<file path="src/rtl/alu_ctrl_stage.sv">
// Registered ALU-control decoder between ID and EX: decodes opcode/funct3/funct7
// into {m, b5, f3}, holds divide/remainder ops for DIV_CYCLES, and supports flush.
module alu_ctrl_stage #(
    parameter int CTRL_W     = 5,
    parameter int EN_M       = 1,
    parameter int DIV_CYCLES = 4
) (
    input  logic              clk,
    input  logic              rst,
    input  logic              flush,
    input  logic              in_valid,
    output logic              in_ready,
    input  logic [6:0]        opcode,
    input  logic [2:0]        funct3,
    input  logic [6:0]        funct7,
    output logic              out_valid,
    input  logic              out_ready,
    output logic [CTRL_W-1:0] alu_control,
    output logic              illegal,
    output logic              multi_cycle
);

    localparam logic [6:0] OPC_R     = 7'b0110011;
    localparam logic [6:0] OPC_I     = 7'b0010011;
    localparam logic [6:0] OPC_LW    = 7'b0000011;
    localparam logic [6:0] OPC_SW    = 7'b0100011;
    localparam logic [6:0] OPC_J     = 7'b1101111;
    localparam logic [6:0] OPC_JALR  = 7'b1100111;
    localparam logic [6:0] OPC_AUIPC = 7'b0010111;
    localparam logic [6:0] OPC_B     = 7'b1100011;
    localparam logic [6:0] OPC_LUI   = 7'b0110111;

    localparam int CNT_W    = (DIV_CYCLES > 1) ? $clog2(DIV_CYCLES) : 1;
    localparam int CNT_LOAD = (DIV_CYCLES > 1) ? DIV_CYCLES - 2 : 0;

    typedef enum logic [1:0] {
        EMPTY = 2'd0,
        WAIT  = 2'd1,
        FULL  = 2'd2
    } state_t;

    state_t           state_q, state_d;
    logic [CNT_W-1:0] cnt_q, cnt_d;
    logic [4:0]       ctrl_q;
    logic             illegal_q, multi_q;

    logic [4:0] dec_ctrl;
    logic       dec_illegal, dec_multi;
    logic       accept, load;

    // NOTE: every always_comb output gets a default first so no path infers a latch.
    always_comb begin
        dec_ctrl    = 5'b00000;
        dec_illegal = 1'b0;
        dec_multi   = 1'b0;
        case (opcode)
            OPC_R: begin
                if (funct7 == 7'h00) begin
                    dec_ctrl = {2'b00, funct3};
                end else if (funct7 == 7'h20 && (funct3 == 3'b000 || funct3 == 3'b101)) begin
                    dec_ctrl = {2'b01, funct3};
                end else if (EN_M != 0 && funct7 == 7'h01) begin
                    dec_ctrl  = {2'b10, funct3};
                    dec_multi = funct3[2];
                end else begin
                    dec_illegal = 1'b1;
                end
            end
            OPC_I: begin
                case (funct3)
                    3'b001: begin
                        if (funct7 == 7'h00) dec_ctrl = {2'b00, funct3};
                        else                 dec_illegal = 1'b1;
                    end
                    3'b101: begin
                        if (funct7 == 7'h00 || funct7 == 7'h20) dec_ctrl = {1'b0, funct7[5], funct3};
                        else                                    dec_illegal = 1'b1;
                    end
                    default: dec_ctrl = {2'b00, funct3};
                endcase
            end
            OPC_LW, OPC_SW, OPC_J, OPC_JALR, OPC_AUIPC: dec_ctrl = 5'b00000;
            OPC_B:   dec_ctrl = 5'b01000;
            OPC_LUI: dec_ctrl = 5'b01111;
            default: dec_illegal = 1'b1;
        endcase
        if (dec_illegal) begin
            dec_ctrl  = 5'b00000;
            dec_multi = 1'b0;
        end
    end

    assign in_ready  = (state_q == EMPTY) || (state_q == FULL && out_ready);
    assign out_valid = (state_q == FULL);
    assign accept    = in_valid && in_ready && !flush;

    always_comb begin
        state_d = state_q;
        cnt_d   = cnt_q;
        load    = 1'b0;
        case (state_q)
            EMPTY: load = accept;
            WAIT: begin
                if (cnt_q == '0) state_d = FULL;
                else             cnt_d   = cnt_q - CNT_W'(1);
            end
            FULL: begin
                if (out_ready) begin
                    if (accept) load    = 1'b1;
                    else        state_d = EMPTY;
                end
            end
            default: state_d = EMPTY;
        endcase
        if (load) begin
            if (dec_multi && DIV_CYCLES > 1) begin
                state_d = WAIT;
                cnt_d   = CNT_W'(CNT_LOAD);
            end else begin
                state_d = FULL;
                cnt_d   = '0;
            end
        end
        // Flush overrides every transition, including a back-to-back reload.
        if (flush) begin
            state_d = EMPTY;
            cnt_d   = '0;
            load    = 1'b0;
        end
    end

    // NOTE: sequential state uses non-blocking assignments so all registers update together.
    always_ff @(posedge clk or posedge rst) begin
        if (rst) begin
            state_q   <= EMPTY;
            cnt_q     <= '0;
            ctrl_q    <= 5'b00000;
            illegal_q <= 1'b0;
            multi_q   <= 1'b0;
        end else begin
            state_q <= state_d;
            cnt_q   <= cnt_d;
            if (flush) begin
                ctrl_q    <= 5'b00000;
                illegal_q <= 1'b0;
                multi_q   <= 1'b0;
            end else if (load) begin
                ctrl_q    <= dec_ctrl;
                illegal_q <= dec_illegal;
                multi_q   <= dec_multi;
            end
        end
    end

    assign alu_control = CTRL_W'(ctrl_q);
    assign illegal     = illegal_q;
    assign multi_cycle = multi_q;

endmodule

</file>
<file path="config.mk">
export PLATFORM = ihp-sg13g2
export DESIGN_NAME = alu_ctrl_stage
export DESIGN_NICKNAME = d
export VERILOG_FILES = /design/src/rtl/alu_ctrl_stage.sv
export SDC_FILE = /design/constraint.sdc
export NUM_CORES = 1
export LEC_CHECK = 0
export BUFFER_PORTS_ARGS = -buffer_cell sg13g2_buf_4
export CORE_AREA = 17 17 80 83
export CTS_CLUSTER_SIZE = 7
export DETAILED_ROUTE_END_ITERATION = 16
export DIE_AREA = 0 0 97 100
export PLACE_DENSITY_LB_ADDON = 0.15
export SLEW_MARGIN = 0
export SYNTH_ARGS = -nofsm -noshare
export SYNTH_HDL_FRONTEND = slang
export SYNTH_SLANG_ARGS = --single-unit
</file>
<file path="constraint.sdc">
create_clock -name clk -period 1.1 [get_ports clk]
set_clock_uncertainty 0.1 [all_clocks]
set_input_delay 0 -clock clk [delete_from_list [all_inputs] [get_ports clk]]
set_output_delay 0 -clock clk [all_outputs]
set_load 0.02 [all_outputs]
</file>
==> results of run 1 <==
-- critical path, stage by stage, from the launching register on --
cell and delay, ps:
dfrbpq_1 190, nand2b_2 110, or2_1 160, nor2_2 90
nand4_1 180, nand2_1 70
-- worst paths after layout --
path                                            startpoint                         end  slack [ps]  depth (start not counted)
worst min register to register  alu_control[4]$_DFFE_PP0P_  alu_control[4]$_DFFE_PP0P_         200                          2
worst min-delay path                                   rst     multi_cycle$_DFFE_PP0P_          20                          2
min in group clk                                 opcode[2]  alu_control[2]$_DFFE_PP0P_          20                          4
worst max register to register      state_q[0]$_DFFE_PP0P_  alu_control[0]$_DFFE_PP0P_          80                          5
worst max-delay path                state_q[0]$_DFFE_PP0P_  alu_control[0]$_DFFE_PP0P_          80                          5
max in group asynchronous                              rst         illegal$_DFFE_PP0P_         680                          3
-- timing repair --
action                                  in CTS  in global routing
gates cloned                                 0                  0
endpoints found under the setup margin       1                  7
hold buffers                                 6                  0
setup buffers                                0                  2
pin swaps                                    0                  5
hold endpoints to repair                     9                  0
resized for setup                            1                  3
-- cell type report --
| cell class | count | area, µm² | area share |
|---|---|---|---|
| multi-input cells | 83 | 849 | 0.409 |
| repair buffers | 47 | 615 | 0.297 |
| flip-flops and latches | 11 | 539 | 0.260 |
| inverters | 7 | 38.1 | 0.0184 |
| clock buffers | 3 | 27.2 | 0.0131 |
| clock inverters | 1 | 5.44 | 0.00262 |
-- where the power goes --
group / total [mW] / internal [mW] / switching (mW)
Clock: 0.137 / 0.0572 / 0.0798
Sequential: 0.548 / 0.546 / 0.00249
Combinational: 0.162 / 0.0887 / 0.0732
Total: 0.847 / 0.692 / 0.155
-- kinds of logic after synthesis --
kind of cell | after synthesis
muxes | 2
buffers and inverters | 9
and+or+nand+nor | 58
AOI/OAI and AO/OA | 23
DFF | 11
-- layer usage --
| metal | GRT usage | share of wire |
|---|---|---|
| Metal5 | 0 | 0 |
| Metal4 | 0 | 0.016 |
| Metal3 | 0.0779 | 0.40 |
| Metal2 | 0.146 | 0.59 |
-- placed cells by master (no fill, tap or decap) --
cell	instances
buf_4	30
dfrbpq_1	11
a21oi_1	10
nand2_1	10
buf_1	10
inv_1	8
nor2_1	7
nand3_1	7
nand2b_1	6
dlygate4sd3_1	6
o21ai_1	5
nor2b_1	5
a21o_1	4
buf_2	4
nor3_1	3
nor2_2	3
nor4_2	3
nand4_1	3
mux2_1	2
or2_1	2
a22oi_1	2
a221oi_1	2
nand3b_1	1
nor2b_2	1
nand2b_2	1
and2_1	1
or2_2	1
nor4_1	1
and4_1	1
or4_1	1
or3_1	1
-- registers in the layout, summed over array words and instances, names as in the netlist --
register / count
state_q: 2
illegal: 1
alu_control: 5
multi_cycle: 1
cnt_q: 2
==> summary.md, run 1 <==
| Metric | Value |
|---|---|
| Global-route wire length before repair | around 5.6 mm |
| Hpwl dp | between 2 and 3 mm |
| Most common cell in the netlist | dfrbpq_1 |
| Finished Layout Cells | between 150 and 200 |
| WL per Instance | between 20 and 25 µm |
| Clk pin slew, worst setup/hold paths | roughly 60 ps |
| Ranking of synthesized cells by area | dfrbpq_1 38%, a21oi_1 6.3%, nand2_1 5.1%, nand2b_1 4.4%, nand3_1 4.4% |
| Total track usage | 0.0534 |
| Post-synthesis compound-gate area fraction | 0.166 |
| Critical Path AT | approximately 970 ps |
| Fin. max-slew vios | 0 |
| Tot Pwr | 0.847 mW |
| Cell Area, Synth | approximately 1400 µm² |
| Proportion of layout cells with a drive suffix above 1 | 0.283 |
| XOR/XNOR share of the synthesized area | 0 |
| First drt pass iteration count | 4 |
| CTS sink count | 11 |
| Fin nets | approximately 180 |
| Startpoint Class | flop |
| Area share of the largest cell type after synthesis | 0.376 |
| Status | finished, final reports clean |
| DRC Markers | 0 |
| Design area | ~2100 µm² |
| Mean Syn Cell Area | ~14 µm² |
| H-tree depth | 1 |
| Fillers | 226 |
| # IOs | 31 |
| Worst skew pair latency | 160 ps |
| Maximum fanout along the worst path | 5 |
| Synth cell types | 26 |
| Grt total ovfl | 0 |
| Leakage | between 100 and 150 nW |
| Pre-CTS setup slack | 8.75 ps |
| RSZ-0062 raised after global routing | true |
| Metal2 wire length | about 2 mm |
| Setup WS post-layout | slightly below 80 ps |
| Minimum clock period | around 1000 ps |
| Post-synthesis mux area share | 0.0253 |
| Core ar. | approximately 3800 µm² |
| Drt first-iter violations | 44 |
| Relative slew margins | 0.934 |
| Vias/cell | 5.68 |
| P&R area growth vs syn | 44.9% |
| Worst Path Required | 1040 ps |
| Largest family of logic cells by synthesized area | simple AND/OR/NAND/NOR gates |
| Register area share after synthesis | 0.376 |
| Tap cells | 0 |
| Metal4 Wirelength | approximately 55 µm |
| TritonCTS buffer count | 3 |
| Simple-gate area share of the yosys netlist | 0.385 |
| Total die area | 9700 µm² |
| Worst-Margin Slew | 165 ps |
| Largest net degree at the start of global routing | 8 |
| Via count | between 800 and 900 |
| Maximum root-to-sink buffer count | 2 |
| Fin crit share | 0.928 |
| Chip Width | 97 µm |
| Routed wire length | 3.41 mm |
| Synth Flop Type | dfrbpq_1 |
| Post-layout util | 0.550 |
| Cells after Synth | 103 |
| Synth warn | 1 |
| CTS tree | built |
| Max_cap viols | 0 |
| Root Buffer | buf_2 |
| Max-fanout violation count | 0 |
| Post-Syn Nets | ~130 |
| Hold Crit Class | primary input to asynchronous set/reset pin |
| Setup TNS | 0 ps |
| Placed cell count | 140 |
| Crit Path Class | flop to flop |
| Metal3 Wirelength | between 1 and 1.5 mm |
| Die span in y | about 100 µm |
| WHS | between 15 and 20 ps |
| Most instantiated cells after synthesis | 11 x dfrbpq_1, 10 x a21oi_1, 10 x nand2_1 |
| Antenna viol nets, final | 0 |
| Initial antenna violation count | 0 |
| Fmax | 0.979 GHz |
| Port-buffer cells | 30 |
| Power Density | 409 nW/µm² |
| Top cell type by total area after synthesis | dfrbpq_1 |
| Rows | 16 |
| Post-Place Cell Area | approximately 1900 µm² |
| Initial Utilization | 0.379 |
| Vias in the first global route | between 900 and 1,000 |
| Routability cong. | about 0.47 |
| Hold Vio Cnt, Final | 0 |
| Critical path endpoint category | flop |
| Worst vdd ir | 6.32 mV |
| Final setup fails | 0 |
| Seq cells post-synth | 11 |
| # diodes | 0 |
No activity file was read; power rests on OpenSTA's default activity.
==> inputs of run 2 (changes only) <==
- CORE_AREA: 17 17 80 83 -> 18 18 81 84
- DIE_AREA: 0 0 97 100 -> 0 0 99 102
==> run 2 against run 1 <==
Net effect:
- via count decreased by 5.2%
- sequential power barely moved
- maximum frequency fell by 4.1%
- sequential share of layout area up 0.32 points
- sequential cell count did not move
- first-iteration DRC count up 16%
- count of clock-buffer cells in the layout is the same
- global-route usage is 0.40 points lower
- die area rose by 4.1%
- highest routed layer unchanged
==> summary.md, run 2 (synthesis gave the netlist of run 1 again) <==
| Metric | Value |
|---|---|
| Clock share of power | 0.168 |
| Design area | slightly above 2000 µm² |
| Initial antenna violation count | 0 |
| Leakage | around 140 nW |
| Chip Width | around 100 µm |
| Commonest non-fill, non-tap cells in the layout | 30 x buf_4, 11 x dfrbpq_1, 10 x a21oi_1, 10 x nand2_1, 10 x buf_1 |
| WHS | roughly 16 ps |
| Core ar. | about 4000 µm² |
| Psw | roughly 0.16 mW |
| Logic pwr share | 0.184 |
| Fillers | between 200 and 250 |
| Placed cell count | 139 |
| Hold Vio Cnt, Final | 0 |
| Hold Crit Class | primary input to flop |
| Worst-Margin Slew | between 150 and 200 ps |
| H-tree depth | 1 |
| Vias/cell | ~5.5 |
| Maximum root-to-sink buffer count | 2 |
| TritonCTS buffer count | 3 |
| Antenna viol nets, final | 0 |
| Fin. max-slew vios | 0 |
| P&R area growth vs syn | 43.1% |
| Fmax | approximately 0.94 GHz |
| WL per Instance | roughly 22 µm |
| Pre-CTS setup slack | 34.2 ps |
| Switching fraction of total power | 0.187 |
| Critical Path AT | just over 1000 ps |
| Proportion of layout cells with a drive suffix above 1 | 0.302 |
| Routed wire length | about 3.3 mm |
| Total track usage | 0.0493 |
| Crit-path max cell delay | 360 ps |
| Total die area | between 10,000 and 15,000 µm² |
| Die span in y | roughly 100 µm |
| CTS sink count | 11 |
| Vias in the first global route | about 930 |
| Clk pin slew, worst setup/hold paths | roughly 70 ps |
| CTS tree | built |
| Root Buffer | buf_2 |
| Rows | 17 |
| Sequential power share | 0.648 |
| Worst-path cell chain | dlygate4sd3_1 -> buf_4 -> nor2b_1 -> and4_1 -> nor2b_2 -> a21o_1 -> a221oi_1 |
| Int Pwr | a little under 0.7 mW |
| # IOs | 31 |
| Tap cells | 0 |
| Maximum fanout along the worst path | 7 |
| RSZ-0062 raised after global routing | true |
| Flip-flop count of the largest register after layout | 5 |
| Final setup fails | 0 |
| Most common cell after layout, fill and taps aside | buf_4 |
| CP bufs+invs | 2 |
| Worst Path Required | roughly 1000 ps |
| GR Layer Usage Metal2 | 0.128 |
| Drt first-iter violations | 51 |
| Status | finished, final reports clean |
| Grt total ovfl | 0 |
| Largest net degree at the start of global routing | 8 |
| Fin crit share | 0.968 |
| Metal4 GRT Util | 0 |
| First drt pass iteration count | 4 |
| Global-route wire length before repair | approximately 5.6 mm |
| Port-buffer cells | 30 |
| Post-Place Cell Area | approximately 1900 µm² |
| Setup WS post-layout | 35.0 ps |
| Worst vdd ir | around 2.1 mV |
| Max_cap viols | 0 |
| DRC Markers | 0 |
| Fin nets | 172 |
| Worst path top cell family by delay | buffers and inverters |
| Metal3 Track Usage GR | 0.0747 |
| Routability cong. | roughly 0.48 |
| # diodes | 0 |
| Minimum clock period | roughly 1100 ps |
| Initial Utilization | 0.357 |
| Hpwl dp | roughly 2.8 mm |
| Worst skew pair latency | 160 ps |
| Max-fanout violation count | 0 |
| Finished Layout Cells | around 150 |
| Power Density | 413 nW/µm² |
| Critical path endpoint category | flop |
| Via count | between 800 and 900 |
| Gr busiest metal | Metal2 |
| Startpoint Class | primary input |
| Crit Path Class | primary input to flop |
| Relative slew margins | 0.923 |
| CP max-delay cell | dlygate4sd3_1 |
[run 2: cell types whose count changed in the layout (fill, tap and decap cells not counted)]
cell | previous run | this run
nor2b_2 | 1 | 2
or2_1 | 2 | 1
or2_2 | 1 | 2
nor4_1 | 1 | 0
dlygate4sd3_1 | 6 | 4
nor2b_1 | 5 | 4
buf_2 | 4 | 3
nor4_2 | 3 | 4
[run 2: final cells by class]
type | count | area (µm²) | area share
Clock buffer | 3 | 27.2 | 0.0133
Clock inverter | 1 | 5.44 | 0.00266
Timing Repair Buffer | 44 | 573 | 0.280
Multi-Input combinational cell | 83 | 865 | 0.422
Inverter | 7 | 38.1 | 0.0186
Sequential cell | 11 | 539 | 0.263
[run 2: worst min-delay path, stage by stage]
cell,delay (ps)
buf_4,60
inv_1,30
a21oi_1,30
a22oi_1,70
nand2_1,60
[run 2: through the flow]
stage	total power [mW]	setup TNS (ps)	utilization
6_report	0.846	0	0.511
3_5_place_dp	0.700	0	0.473
2_1_floorplan	0.622	0	-
4_1_cts	0.846	0	0.497
3_3_place_gp	0.701	0	0.473
5_1_grt	0.885	-80.7	0.511
[run 2: worst paths after layout]
check                                           start                          to  slack (ps)  cells after the start
max reg2reg                    state_q[0]$_DFFE_PP0P_         illegal$_DFFE_PP0P_          60                      5
min                                         funct3[0]  alu_control[0]$_DFFE_PP0P_          20                      5
max in group asynchronous                         rst  alu_control[1]$_DFFE_PP0P_         610                      3
min reg2reg                alu_control[4]$_DFFE_PP0P_  alu_control[4]$_DFFE_PP0P_         210                      2
min in group asynchronous                         rst      state_q[0]$_DFFE_PP0P_          60                      2
max                                         opcode[2]      state_q[1]$_DFFE_PP0P_          40                      7
[run 2: what timing repair did]
action / CTS / global route
endpoints found under the hold margin: 9 / 0
resized for setup: 0 / 7
endpoints found under the setup margin: 0 / 8
hold buffers: 4 / 0
setup buffers: 0 / 2
[run 2: routing by layer]
metal	wire length, µm	up-vias
Metal1	-	466
Metal2	1910	349
Metal3	1320	4
Metal4	15	0
Metal5	0	-
[run 2: power groups by stage]
stage	clock network (mW)	logic, mW	registers (mW)
CTS	0.147	0.151	0.548
global placement	0	0.143	0.558
global route	0.167	0.172	0.547
finish	0.142	0.156	0.548
floorplan	0	0.0603	0.561
detailed placement	0	0.142	0.558
==> inputs of run 3 (changes only) <==
- BUFFER_PORTS_ARGS: -buffer_cell sg13g2_buf_4 -> not set
- DONT_BUFFER_PORTS: not set -> 1
==> run 3 against run 2 <==
Net effect:
- the run now ends with negative hold slack, negative setup slack unresolved
- maximum frequency is 3.3% lower
- cell count is 13% lower
- sequential share of layout area is 4.5 points higher
- worst setup slack worse by 36 ps
- final area is 15% lower
- utilization is 7.5 points lower
- routed wire length is 11% higher
- via count is 1.7% higher
- critical endpoint is now alu_control[0]$_DFFE_PP0P_
- largest cell class unchanged
- largest power group unchanged
==> summary.md, run 3 (synthesis gave the netlist of run 1 again) <==
| Metric | Value |
|---|---|
| Max-fanout violation count | 0 |
| Most common cell after layout, fill and taps aside | buf_1 |
| CTS tree | built |
| Fin. max-slew vios | 0 |
| Power Density | between 400 and 500 nW/µm² |
| Largest net degree at the start of global routing | 10 |
| P&R area growth vs syn | 22.2% |
| Violated checks | negative hold slack, negative setup slack |
| WL per Instance | around 28 µm |
| Fmax | between 0.9 and 1 GHz |
| Crit Path Class | flop to flop |
| Max_cap viols | 0 |
| Hold Vio Cnt, Final | 2 |
| # diodes | 0 |
| Worst-Margin Slew | about 230 ps |
| Minimum clock period | 1100 ps |
| Reg2Reg Depth | 6 |
| Total die area | 10,100 µm² |
| Tot Pwr | 0.808 mW |
| Maximum fanout along the worst path | 4 |
| Clk pin slew, worst setup/hold paths | 70 ps |
| WHS | -34.3 ps |
| Hold Crit Class | primary input to flop |
| Vias in the first global route | 838 |
| CTS sink count | 11 |
| First drt pass iteration count | 4 |
| Drt first-iter violations | 56 |
| Initial antenna violation count | 0 |
| Total track usage | 0.0510 |
| Via count | roughly 830 |
| Setup slack, reg-to-reg | -1 ps |
| Flip-flop count of the largest register after layout | 5 |
| Hpwl dp | ~2.7 mm |
| Port-buffer cells | 0 |
| # IOs | 31 |
| CP Launch Point | state_q[0]$_DFFE_PP0P_ |
| Maximum root-to-sink buffer count | 2 |
| Vias/cell | ~6.4 |
| Leakage | roughly 150 nW |
| Global-route wire length before repair | between 5 and 6 mm |
| Rows | 17 |
| DRC Markers | 0 |
| TritonCTS buffer count | 3 |
| Core ar. | around 4000 µm² |
| Setup crit end | alu_control[0]$_DFFE_PP0P_ |
| Fin crit share | 1.00 |
| Routed wire length | around 3.6 mm |
| Antenna viol nets, final | 0 |
| Metal3 Wirelength | around 1.5 mm |
| Final setup fails | 1 |
| Fin nets | about 150 |
| Metal4 Wirelength | between 50 and 60 µm |
| Critical Path AT | approximately 1100 ps |
| Metal2 wire length | between 2 and 2.5 mm |
| Worst skew pair latency | ~170 ps |
| Critical path endpoint category | flop |
| Worst Path Required | approximately 1100 ps |
| Reg-to-Reg Start | state_q[0]$_DFFE_PP0P_ |
| Status | finished, violations left |
| Tap cells | 0 |
| Worst R2R End | alu_control[0]$_DFFE_PP0P_ |
| RSZ-0062 raised after global routing | true |
| Root Buffer | buf_2 |
| Proportion of layout cells with a drive suffix above 1 | 0.115 |
| Grt total ovfl | 0 |
| Worst vdd ir | roughly 7.0 mV |
| Routability cong. | 0.463 |
| H-tree depth | 1 |
| Chip Width | roughly 100 µm |
| Initial Utilization | 0.357 |
| Setup WS post-layout | -1.37 ps |
| Die span in y | about 100 µm |
| Commonest non-fill, non-tap cells in the layout | 13 x buf_1, 11 x dfrbpq_1, 11 x dlygate4sd3_1 |
| Relative slew margins | 0.909 |
| Startpoint Class | flop |
| Fillers | roughly 260 |
## run 3: how the worst min path moves through the flow
| stage | startpoint | end | slack (ps) | depth (start not counted) |
|---|---|---|---|---|
| 3_5_place_dp | flush | alu_control[4]$_DFFE_PP0P_ | -40 | 1 |
| 6_report | opcode[2] | alu_control[1]$_DFFE_PP0P_ | -30 | 4 |
| 5_1_grt | opcode[2] | alu_control[1]$_DFFE_PP0P_ | 5 | 4 |
| 4_1_cts | opcode[2] | illegal$_DFFE_PP0P_ | -110 | 3 |
| 3_3_place_gp | flush | alu_control[4]$_DFFE_PP0P_ | -40 | 1 |
| 2_1_floorplan | opcode[5] | alu_control[0]$_DFFE_PP0P_ | 10 | 2 |
## run 3: layout make-up
| class | instances | area, µm² | share of cell area |
|---|---|---|---|
| inverter | 7 | 38.1 | 0.0218 |
| clock buffer | 3 | 27.2 | 0.0156 |
| clock inverter | 1 | 5.44 | 0.00311 |
| sequential | 11 | 539 | 0.308 |
| multi-input combinational | 83 | 856 | 0.490 |
| timing repair buffer | 25 | 283 | 0.162 |
## run 3: critical path: stages, from the launching register on
cell and delay (ps):
dfrbpq_1 190, nand2b_2 120, or4_1 210, nor4_2 170
buf_1 110, a22oi_1 50, nand2_1 40
## run 3: repair_timing
item                                    in CTS  in global routing
endpoints found under the hold margin       14                  4
resized for setup                            1                  6
hold buffers                                 7                  4
endpoints found under the setup margin       1                  8
pin swaps                                    0                  9
setup buffers                                0                  5
## run 3: layer usage
metal   vias up  global-route usage  part of all wire
Metal2      389               0.137              0.58
Metal5        -                   0           0.00083
Metal1      430                   -                 -
Metal4        2                   0             0.015
Metal3       12              0.0732              0.41
## run 3: where the power goes
group | total (mW) | switching (mW) | internal (mW)
logic | 0.109 | 0.0543 | 0.0551
clock network | 0.147 | 0.0893 | 0.0574
registers | 0.552 | 0.00664 | 0.545
total | 0.808 | 0.150 | 0.658
## run 3: per-stage QoR
step	TNS (ps)	instances	area (µm²)	util	worst slack, ps
4_1_cts	0	120	1620	0.404	3.55
2_1_floorplan	0	103	1430	-	98.5
6_report	-1.37	130	1750	0.436	-1.37
3_3_place_gp	0	109	1460	0.364	38.8
3_5_place_dp	-6.18	109	1460	0.364	-6.18
5_1_grt	-380	130	1750	0.436	-72.7
